--- src/rtl/pipe_hazard_ctrl.sv ---
`default_nettype none
// ============================================================================
//  Module      : pipe_hazard_ctrl
//  Description : Pipeline sequencing controller for the 5-stage core.
//                Detects load-use hazards, flushes on taken branches and
//                sequences precise exceptions, external interrupts and
//                exception return through a small state machine with a
//                configurable drain counter.
//                Optional feature macro: PIPE_CTRL_IRQ_EN (interrupt path,
//                IRQ mask and irq_ack present when defined).
//  Revision    : 1.0 - initial release
// ============================================================================
module pipe_hazard_ctrl #(
    parameter int DRAIN_CYCLES = 2
) (
    input  logic       clk,
    input  logic       reset,
    input  logic       id_ex_mem_read,
    input  logic [4:0] id_ex_rt,
    input  logic [4:0] if_id_rs,
    input  logic [4:0] if_id_rt,
    input  logic       branch_taken,
    input  logic       exc_valid,
    input  logic [4:0] exc_code,
    input  logic       irq_req,
    input  logic [4:0] irq_vector,
    input  logic       eret,
    output logic       pc_write,
    output logic [1:0] pc_sel,
    output logic       if_id_write,
    output logic       if_flush,
    output logic       id_flush,
    output logic       ex_flush,
    output logic       epc_write,
    output logic [4:0] vector_out,
    output logic       irq_ack,
    output logic       exc_busy
);

    localparam logic [2:0] c_state_run     = 3'd0;
    localparam logic [2:0] c_state_flush   = 3'd1;
    localparam logic [2:0] c_state_vector  = 3'd2;
    localparam logic [2:0] c_state_handler = 3'd3;
    localparam logic [2:0] c_state_return  = 3'd4;

    localparam logic [1:0] c_pc_plus4  = 2'b00;
    localparam logic [1:0] c_pc_branch = 2'b01;
    localparam logic [1:0] c_pc_vector = 2'b10;
    localparam logic [1:0] c_pc_epc    = 2'b11;

    localparam logic [4:0] c_double_fault = 5'h1F;

    logic [2:0] r_state;
    logic [2:0] w_state_next;
    logic [3:0] r_drain_cnt;
    logic [4:0] r_vector;
    logic       w_in_run;
    logic       w_in_handler;
    logic       w_stall;
    logic       w_exc_take;
    logic       w_irq_take;
    logic [4:0] w_irq_code;

    assign w_in_run     = (r_state == c_state_run);
    assign w_in_handler = (r_state == c_state_handler);

    // A load in EX writing a register that ID reads; r0 never creates a hazard.
    assign w_stall = id_ex_mem_read && (id_ex_rt != 5'd0) &&
                     ((id_ex_rt == if_id_rs) || (id_ex_rt == if_id_rt));

    assign w_exc_take = exc_valid && (w_in_run || w_in_handler);

`ifdef PIPE_CTRL_IRQ_EN
    logic r_irq_mask;
    logic r_irq_ack;

    // Interrupts are only taken from RUN with the mask clear.
    assign w_irq_take = irq_req && w_in_run && !r_irq_mask;
    assign w_irq_code = irq_vector;
    assign irq_ack    = r_irq_ack;

    // Mask is raised on vector entry and dropped on exception return.
    always_ff @(posedge clk or negedge reset) begin
        if (!reset) begin
            r_irq_mask <= 1'b0;
        end else if (r_state == c_state_vector) begin
            r_irq_mask <= 1'b1;
        end else if (r_state == c_state_return) begin
            r_irq_mask <= 1'b0;
        end
    end

    // One-cycle acknowledge, only when the interrupt wins over an exception.
    always_ff @(posedge clk or negedge reset) begin
        if (!reset) begin
            r_irq_ack <= 1'b0;
        end else begin
            r_irq_ack <= w_irq_take && !w_exc_take;
        end
    end
`else
    logic w_unused_irq;

    assign w_irq_take   = 1'b0;
    assign w_irq_code   = 5'd0;
    assign irq_ack      = 1'b0;
    assign w_unused_irq = &{1'b0, irq_req, irq_vector};
`endif

    assign vector_out = r_vector;
    assign exc_busy   = !(w_in_run || w_in_handler);

    // State register.
    always_ff @(posedge clk or negedge reset) begin
        if (!reset) begin
            r_state <= c_state_run;
        end else begin
            r_state <= w_state_next;
        end
    end

    // Next-state selection.
    always_comb begin
        w_state_next = r_state;
        case (r_state)
            c_state_run: begin
                if (w_exc_take || w_irq_take) begin
                    w_state_next = c_state_flush;
                end
            end
            c_state_handler: begin
                if (w_exc_take) begin
                    w_state_next = c_state_flush;
                end else if (eret && !w_stall) begin
                    w_state_next = c_state_return;
                end
            end
            c_state_flush: begin
                if (r_drain_cnt <= 4'd1) begin
                    w_state_next = c_state_vector;
                end
            end
            c_state_vector:  w_state_next = c_state_handler;
            c_state_return:  w_state_next = c_state_run;
            default:         w_state_next = c_state_run;
        endcase
    end

    // Drain counter and cause-code capture on event acceptance.
    always_ff @(posedge clk or negedge reset) begin
        if (!reset) begin
            r_drain_cnt <= 4'd0;
            r_vector    <= 5'd0;
        end else if (w_exc_take) begin
            r_drain_cnt <= 4'(DRAIN_CYCLES);
            r_vector    <= w_in_run ? exc_code : c_double_fault;
        end else if (w_irq_take) begin
            r_drain_cnt <= 4'(DRAIN_CYCLES);
            r_vector    <= w_irq_code;
        end else if ((r_state == c_state_flush) && (r_drain_cnt != 4'd0)) begin
            r_drain_cnt <= r_drain_cnt - 4'd1;
        end
    end

    // Pipeline control outputs per state and same-cycle event priority.
    always_comb begin
        pc_write    = 1'b1;
        pc_sel      = c_pc_plus4;
        if_id_write = 1'b1;
        if_flush    = 1'b0;
        id_flush    = 1'b0;
        ex_flush    = 1'b0;
        epc_write   = 1'b0;
        case (r_state)
            c_state_flush: begin
                pc_write = 1'b0;
                if_flush = 1'b1;
                id_flush = 1'b1;
                ex_flush = 1'b1;
            end
            c_state_vector: begin
                pc_sel   = c_pc_vector;
                if_flush = 1'b1;
            end
            c_state_return: begin
                pc_sel   = c_pc_epc;
                if_flush = 1'b1;
            end
            default: begin
                if (w_exc_take || w_irq_take) begin
                    pc_write  = 1'b0;
                    if_flush  = 1'b1;
                    id_flush  = 1'b1;
                    ex_flush  = 1'b1;
                    epc_write = w_in_run;
                end else if (w_stall) begin
                    pc_write    = 1'b0;
                    if_id_write = 1'b0;
                    id_flush    = 1'b1;
                end else if (branch_taken) begin
                    pc_sel   = c_pc_branch;
                    if_flush = 1'b1;
                end
            end
        endcase
    end

endmodule
`default_nettype wire

--- config.mk ---
export PLATFORM = ihp-sg13g2
export DESIGN_NAME = pipe_hazard_ctrl
export DESIGN_NICKNAME = d
export VERILOG_FILES = /design/src/rtl/pipe_hazard_ctrl.sv
export SDC_FILE = /design/constraint.sdc
export NUM_CORES = 1
export LEC_CHECK = 0
export BUFFER_PORTS_ARGS = -buffer_cell sg13g2_buf_2
export CORE_AREA = 18 18 81 84
export CTS_BUF_LIST = sg13g2_buf_16
export DETAILED_ROUTE_END_ITERATION = 6
export DIE_AREA = 0 0 99 102
export PLACE_DENSITY = 0.71
export SKIP_LAST_GASP = 1
export SLEW_MARGIN = 0
export SYNTH_ARGS = -nofsm -noshare
export SYNTH_HDL_FRONTEND = slang
export SYNTH_SLANG_ARGS = --single-unit
--- constraint.sdc ---
create_clock -name clk -period 1.2 [get_ports clk]
set_input_delay 0.3 -clock clk [delete_from_list [all_inputs] [get_ports clk]]
set_output_delay 0.3 -clock clk [all_outputs]
set_load 0.02 [all_outputs]
==> results.cfg, run 1 <==
[outcome]
outcome = finished with violations
violations = setup timing

[sta]
setup_ws_ps = -156
hold_ws_ps = 283
drv_fanout = 0
tightest_slew_ps = 247
drv_slew = 0
max_slew_margin_pct = 90.2
fin_skew_ps = 0.857
fin_setup_tns_ps = -683
hold_viol_final = 0
grt_setup_unrepaired = yes
final.min_clock_period_ps = 1360
fin_crit_sh_pct = 113
setup_viol = 5
fmax_mhz = 737

[critical_path]
setup.worst_path.class = in -> out
critPathMaxStageDelay_ps = 180
start_kind = input port
cp-startpoint = id_ex_rt[4]
required_ps = 900
crit_fanout = 6
path_cells = buf_8 > xor2_1 > nor3_2 > nand3_1 > a21o_2 > a21o_1 > buf_8
crit_arrival_ps = 1060
slowest_stage = a21o_2
endpoint_kind = primary output
crit_top_cell = buf_8
r2r-start = r_state[0]$_DFFE_PN0P_

[clock_tree]
cts_buffer_depth = 2
clock_sinks = 12
clk_latency_ps = 120
clkSlewWorstSetupHoldPaths_ps = 20
htreeDepth = 1
clockRootBuffer = buf_16
numCtsBuffers = 3
cts_tree = done

[grt]
grt_pass1_wl_um = 5490
grt_remaining_overflow = 0
antenna_found_initial = 0
grt_usage_pct = 4.85
grt_max_degree = 9
grt_pass1_vias = 887

[place]
hpwl_um = 2790
placed_cell_area_um2 = 1950
port_buffers = 39
place_congestion = 0.594

[synth]
synth_seq_cells = 12
synthFlopType = dfrbpq_1
syn_nets = 137
synth.yosys.seq_area_share_pct = 38.0
mappedNetlistArea_um2 = 1550
syn_inst = 105
synthTopCellsByArea = dfrbpq_1, inv_1, xnor2_1, xor2_1, o21ai_1
postSynthAreaPerCell_um2 = 14.7
yosysWarnings = 1
synth_cell_types = 24
yosysTopAreaCell = dfrbpq_1
yosysTopAreaCellShare_pct = 38.0

[power_and_ir_drop]
combPwrFrac_pct = 43.6
internal-power_uw = 1540
swShare_pct = 30.6
p_sw_uw = 677
finalPower_uw = 2220
pwr-share-clk_pct = 21.1
peakVddDrop_mv = 12.0
p_leak_uw = 0.128
power_frac_seq_pct = 35.3
power_density_nw_per_um2 = 978

[cells_and_area]
finish.instance_area_um2 = 2270
areaGrowthSynthToFinish_pct = 46.6
fin_nets = 194
final_common_cell = buf_2
drive_above_1_share_pct = 31.3
fillers = 220
diodes = 0
final_cell_mix = buf_2, buf_1, inv_1

[drt]
vias = 842
viasPerCell = 5.26
drt-pass1-iter-count = 4
ant_nets = 0
drt_iter0_drc = 55
wl_um = 3380
route.detailed.drc = 0
drt-wirelength-per-cell_um = 21.1

[job]
cap_violations = 0

[floorplan]
start_util_pct = 38.6
die-area_um2 = 10100
core_area_um2 = 4010
num_rows = 17
die_h_um = 102
pin_count = 47
tapCellCount = 0
die_width_um = 99

[worst_hold_path]
hp-class = reg -> reg
min_from = vector_out[3]$_DFFE_PN0P_
## repair_timing
| action | in CTS | in global routing |
|---|---|---|
| endpoints found under the setup margin | 5 | 6 |
| setup buffers | 0 | 1 |
| pin swaps | 7 | 6 |
| hold buffers | 0 | 0 |
| gates resized for setup | 8 | 5 |
## final cells by class
| cell class | count | area, um^2 | area share [%] |
|---|---|---|---|
| flip-flops and latches | 12 | 590 | 26.0 |
| tie cells | 1 | 7.26 | 0.320 |
| repair buffers | 57 | 660 | 29.1 |
| inverters | 16 | 87.1 | 3.84 |
| multi-input cells | 71 | 786 | 34.7 |
| clock buffers | 3 | 136 | 6.00 |
## synth_stat cells (4+ instances only)
cell type / n
nor2_1: 5
nand3_1: 6
xnor2_1: 6
o21ai_1: 9
inv_1: 16
xor2_1: 6
a22oi_1: 5
dfrbpq_1: 12
nand2_1: 4
a21o_1: 5
or2_1: 5
a21oi_1: 5
## power groups by stage
| stage | clock, uW | combinational (uW) | sequential (uW) |
|---|---|---|---|
| 2_1_floorplan | 0 | 577 | 792 |
| 3_3_place_gp | 0 | 822 | 783 |
| 3_5_place_dp | 0 | 846 | 782 |
| 4_1_cts | 471 | 941 | 782 |
| 5_1_grt | 492 | 1050 | 798 |
| 6_report | 468 | 966 | 782 |
## cell families after synthesis
kind of cell | synth area share (%)
other cells | 0.470
xor+xnor | 11.3
flops | 38.0
simple gates | 23.2
buf+inv | 11.2
compound gates | 15.8
## per-stage QoR
stage	instances	worst slack, ps	utilization, %
detailed placement	156	-202	48.5
floorplan	105	-30.3	-
CTS	159	-169	54.7
global route	160	-221	56.5
global placement	156	-179	48.5
finish	160	-156	56.5
## path summary, 6_finish.rpt
| kind | to | slack (ps) | cells after the start |
|---|---|---|---|
| max | pc_sel[0] | -160 | 7 |
| min | vector_out[3]$_DFFE_PN0P_ | 280 | 2 |
| max reg2reg | r_drain_cnt[2]$_DFFE_PN0P_ | 130 | 7 |
| min reg2reg | vector_out[3]$_DFFE_PN0P_ | 280 | 2 |
| max in group asynchronous | r_state[1]$_DFFE_PN0P_ | 630 | 2 |
| min in group asynchronous | vector_out[3]$_DFFE_PN0P_ | 380 | 1 |
## state kept, by name, summed over array words and instances, names as in the netlist
register and cells:
vector_out 5, r_state 3, r_drain_cnt 4
## metal layers
metal / global-route usage, % / wire (um) / up-vias
Metal1: - / - / 468
Metal2: 13.4 / 1980 / 360
Metal3: 6.73 / 1340 / 14
Metal4: 0 / 51 / 0
Metal5: 0 / 0 / -
## critical path, delay by kind of cell
kind | cells | cell delay [ps]
XOR/XNOR | 1 | 100
AO/OA/AOI/OAI | 2 | 320
AND/OR/NAND/NOR | 2 | 180
buffers and inverters | 2 | 140
No activity file was read; power rests on OpenSTA's default activity.
==> inputs of run 2 (changes only) <==
Settings changed: CELL_PAD_IN_SITES_DETAIL_PLACEMENT from default to 1, CELL_PAD_IN_SITES_GLOBAL_PLACEMENT from default to 2, CORE_AREA 18 18 81 84 to default, CORE_UTILIZATION from default to 25, DIE_AREA 0 0 99 102 to default, PLACE_DENSITY 0.71 to 0.76.
==> run 2 against run 1 <==
  * The flow still finishes with violations (setup timing)
  * Flip-flop and latch count is the same
  * Power grew 2.0%
  * Worst hold slack gained 0.91 ps
  * Sequential power is essentially flat
  * Critical path depth is the same
  * Via count shrank 0.36%
==> results.cfg, run 2 (synthesis results as in run 1) <==
[outcome]
outcome = finished with violations
violations = setup timing

[critical_path]
critPathBufInv = 2
crit_arrival_ps = 1090
r2r_cells = 7
r2r-start = r_state[0]$_DFFE_PN0P_
cpLargestDelayFamily = compound AO/OA/AOI/OAI gates
required_ps = 900
crit_fanout = 6
setup.worst_path.class = in -> out
r2r-end = r_drain_cnt[2]$_DFFE_PN0P_
start_kind = input port
r2r_setup_slack_ps = 130
path_cells = buf_16 > xor2_1 > nor3_2 > nand3_1 > a21o_2 > a21o_1 > buf_8
endpoint_kind = primary output
critPathMaxStageDelay_ps = 190
slowest_stage = a21o_2

[cells_and_area]
drive_above_1_share_pct = 32.7
final_util_pct = 37.9
diodes = 0
fin_nets = 193
areaGrowthSynthToFinish_pct = 45.0
final_common_cell = buf_2
final_cell_mix = buf_2, inv_1, buf_1
largest_register_ffs = 5

[sta]
fmax_mhz = 718
max_slew_margin_pct = 89.1
final.min_clock_period_ps = 1390
tightest_slew_ps = 274
hold_ws_ps = 284
grt_setup_unrepaired = yes
fin_crit_sh_pct = 116
hold_viol_final = 0
fin_setup_tns_ps = -910
fin_skew_ps = 0.534
setup_viol = 5
drv_fanout = 0
drv_slew = 0
setup_ws_ps = -193

[power_and_ir_drop]
combPwrFrac_pct = 44.1
pwr-share-clk_pct = 21.4
finalPower_uw = 2260
power_frac_seq_pct = 34.5
internal-power_uw = 1550
p_leak_uw = 0.231
power_density_nw_per_um2 = 1010
swShare_pct = 31.3
p_sw_uw = 707
peakVddDrop_mv = 2.92

[clock_tree]
htreeDepth = 1
clk_latency_ps = 120
clkSlewWorstSetupHoldPaths_ps = 20
numCtsBuffers = 3
cts_buffer_depth = 2
cts_tree = done
clockRootBuffer = buf_16
clock_sinks = 12

[drt]
viasPerCell = 5.28
drt-wirelength-per-cell_um = 24.8
route.detailed.drc = 0
drt_iter0_drc = 34
vias = 839
wl_um = 3940
ant_nets = 0
drt-pass1-iter-count = 4

[worst_hold_path]
min_to = vector_out[2]$_DFFE_PN0P_
holdPathStages = 2
hp-class = reg -> reg
min_from = vector_out[2]$_DFFE_PN0P_

[floorplan]
die_width_um = 114
core_area_um2 = 5910
tapCellCount = 0
start_util_pct = 26.1
pin_count = 47
num_rows = 20
die_h_um = 114
die-area_um2 = 12900

[place]
port_buffers = 39
place_ws_ps = -253
hpwl_um = 3260
place_congestion = 0.555

[grt]
antenna_found_initial = 0
grt_pass1_vias = 970
grt_usage_pct = 4.45
gr-usage-metal4_pct = 0
use_metal3_pct = 6.68
grt-busiest-layer = Metal2
grt_util_metal2_pct = 11.7
grt_max_degree = 9
grt_pass1_wl_um = 6410
grt_remaining_overflow = 0

[job]
cap_violations = 0
## run 2: final cells by class
| cell class | instances | area [um^2] |
|---|---|---|
| inverters | 16 | 88.9 |
| repair buffers | 56 | 633 |
| clock buffers | 3 | 136 |
| flip-flops and latches | 12 | 590 |
| fillers | 441 | 3670 |
| multi-input cells | 71 | 786 |
| tie cells | 1 | 7.26 |
## run 2: metal layers
| metal | up-vias | wire length, um |
|---|---|---|
| Metal2 | 369 | 2220 |
| Metal3 | 2 | 1700 |
| Metal5 | - | 0 |
| Metal1 | 468 | - |
| Metal4 | 0 | 15 |
## run 2: worst max path at each step
stage / start / end / cells after the start / slack, ps
floorplan: id_ex_rt[3] / pc_write / 6 / -30
global placement: id_ex_rt[3] / pc_write / 7 / -210
detailed placement: id_ex_rt[3] / pc_write / 7 / -250
CTS: if_id_rt[2] / pc_write / 7 / -210
global route: if_id_rt[2] / pc_write / 7 / -280
finish: if_id_rt[2] / pc_write / 7 / -190
## run 2: power groups by stage
stage / clock network [uW] / registers (uW) / logic, uW
6_report: 483 / 781 / 996
5_1_grt: 504 / 793 / 1100
2_1_floorplan: 0 / 792 / 577
3_3_place_gp: 0 / 776 / 840
3_5_place_dp: 0 / 782 / 867
4_1_cts: 490 / 778 / 957
## run 2: stage by stage
stage | instances | area, um^2
2_1_floorplan | 105 | 1550
3_3_place_gp | 156 | 1940
3_5_place_dp | 156 | 1940
4_1_cts | 160 | 2180
5_1_grt | 159 | 2240
6_report | 159 | 2240
## run 2: worst reg2reg max path, stage by stage (launching register included)
cell and delay [ps]:
dfrbpq_2 210, nor2_1 60, o21ai_1 120, nand2_2 80, buf_1 110, buf_2 110
or4_1 190, a21oi_1 60
## run 2: repair_timing
action                     4_1_cts  5_1_grt
hold buffers                     0        0
gates resized for setup          7        8
gates cloned                     0        0
pin swaps                        7        7
setup buffers                    1        0
setup endpoints to repair        5       10
==> inputs of run 3 (changes only) <==
Settings changed: CORE_ASPECT_RATIO from default to 0.7.
==> run 3 against run 2 <==
  * The run still ends with setup timing unresolved
  * Highest routed layer unchanged
  * Die area grew 0.68%
  * Design area grew 0.41%
  * Worst setup slack lost 25 ps
  * Sequential power grew 1%
  * Global-route usage grew 0.12 points
  * First-iteration DRC count shrank 5.9%
  * Clock power is essentially flat
  * Via count grew 9.7%
  * Critical path type unchanged
  * Flip-flop and latch count is the same
  * Non-clock buffer count grew 5
==> results.cfg, run 3 (synthesis results as in run 1) <==
[floorplan]
tapCellCount = 0
die-area_um2 = 13000
num_rows = 17
die_h_um = 101
start_util_pct = 25.7
pin_count = 47
core_area_um2 = 6010
die_width_um = 129

[cells_and_area]
largest_register_ffs = 5
diodes = 0
final_cell_mix = buf_2, buf_1, inv_1
fin_cells = 164
fin_nets = 198
final_common_cell = buf_2
fillers = 444
finish.instance_area_um2 = 2250
areaGrowthSynthToFinish_pct = 45.5
drive_above_1_share_pct = 30.5

[power_and_ir_drop]
swShare_pct = 32.2
internal-power_uw = 1540
combPwrFrac_pct = 43.9
peakVddDrop_mv = 7.05
pwr-share-clk_pct = 21.2
power_density_nw_per_um2 = 1010
p_leak_uw = 0.234
p_sw_uw = 729
finalPower_uw = 2270
power_frac_seq_pct = 35.0

[grt]
grt_remaining_overflow = 0
grt_util_metal2_pct = 12.8
grt_pass1_vias = 993
grt-busiest-layer = Metal2
use_metal3_pct = 6.36
grt_pass1_wl_um = 6550
gr-usage-metal4_pct = 0
grt_usage_pct = 4.58
grt_max_degree = 9
antenna_found_initial = 0

[sta]
final.min_clock_period_ps = 1420
hold_ws_ps = 284
fin_crit_sh_pct = 118
drv_slew = 0
drv_fanout = 0
fmax_mhz = 706
grt_setup_unrepaired = yes
setup_ws_ps = -217
setup_viol = 5
max_slew_margin_pct = 88.6
hold_viol_final = 0
fin_skew_ps = 0.634
tightest_slew_ps = 287

[place]
place_congestion = 0.461
dpl.cell_count = 158
hpwl_um = 3610
placed_cell_area_um2 = 1960
port_buffers = 39

[drt]
drt-pass1-iter-count = 4
vias = 920
drt_iter0_drc = 32
wl_um = 4250
drt-wirelength-per-cell_um = 25.9
viasPerCell = 5.61
ant_nets = 0
route.detailed.drc = 0

[clock_tree]
clk_latency_ps = 120
clock_sinks = 12
numCtsBuffers = 3
cts_buffer_depth = 2
cts_tree = done
htreeDepth = 1
clkSlewWorstSetupHoldPaths_ps = 20
clockRootBuffer = buf_16

[critical_path]
r2r-start = r_state[0]$_DFFE_PN0P_
crit_fanout = 6
crit_arrival_ps = 1120
start_kind = input port
setup.worst_path.class = in -> out
required_ps = 900
cp-startpoint = id_ex_rt[0]
endpoint_kind = primary output

[worst_hold_path]
hp-class = reg -> reg
min_from = vector_out[0]$_DFFE_PN0P_

[outcome]
violations = setup timing
outcome = finished with violations

[job]
cap_violations = 0
-- run 3: worst max-delay path, cell delays in order --
cell     delay [ps]
buf_2            70
xor2_1          110
nor3_2          100
nand3_1          90
a21o_2          180
buf_1            90
a21oi_2          80
buf_8            90
-- run 3: per-stage QoR --
stage	TNS, ps	setup slack, ps	util (%)
after CTS	-956	-224	36.4
final	-931	-217	37.4
after floorplan	-88.1	-30.3	-
after global routing	-1220	-269	37.4
after global placement	-1040	-236	32.5
after detailed placement	-1280	-257	32.5
-- run 3: cell type report --
type	count	area (um^2)	area share [%]
repair buffers	61	644	28.6
tie cells	1	7.26	0.323
clock buffers	3	136	6.05
flip-flops and latches	12	590	26.2
multi-input cells	71	786	34.9
inverters	16	87.1	3.87
-- run 3: path summary, 6_finish.rpt --
kind	depth (start not counted)	slack [ps]	endpoint
worst min register to register	2	280	vector_out[0]$_DFFE_PN0P_
max in group asynchronous	2	550	r_drain_cnt[1]$_DFFE_PN0P_
worst max-delay path	8	-220	id_flush
min in group asynchronous	1	440	vector_out[1]$_DFFE_PN0P_
worst max register to register	6	180	r_drain_cnt[2]$_DFFE_PN0P_
worst min-delay path	2	280	vector_out[0]$_DFFE_PN0P_
-- run 3: what timing repair did --
item                                    CTS  global route
resized for setup                         8             4
hold buffers                              0             0
hold endpoints to repair                  0             0
setup buffers                             0             3
pin swaps                                 7             3
endpoints found under the setup margin    6             7
-- run 3: per-layer routing --
layer | vias up | wire [um]
Metal5 | - | 0
Metal3 | 2 | 1780
Metal1 | 479 | -
Metal2 | 439 | 2470
Metal4 | 0 | 3
-- run 3: power groups by stage --
stage	Combinational, uW	Sequential (uW)	Clock [uW]
final	994	792	480
after global routing	1090	811	500
after CTS	1000	791	483
after detailed placement	909	793	0
after global placement	884	783	0
after floorplan	577	792	0
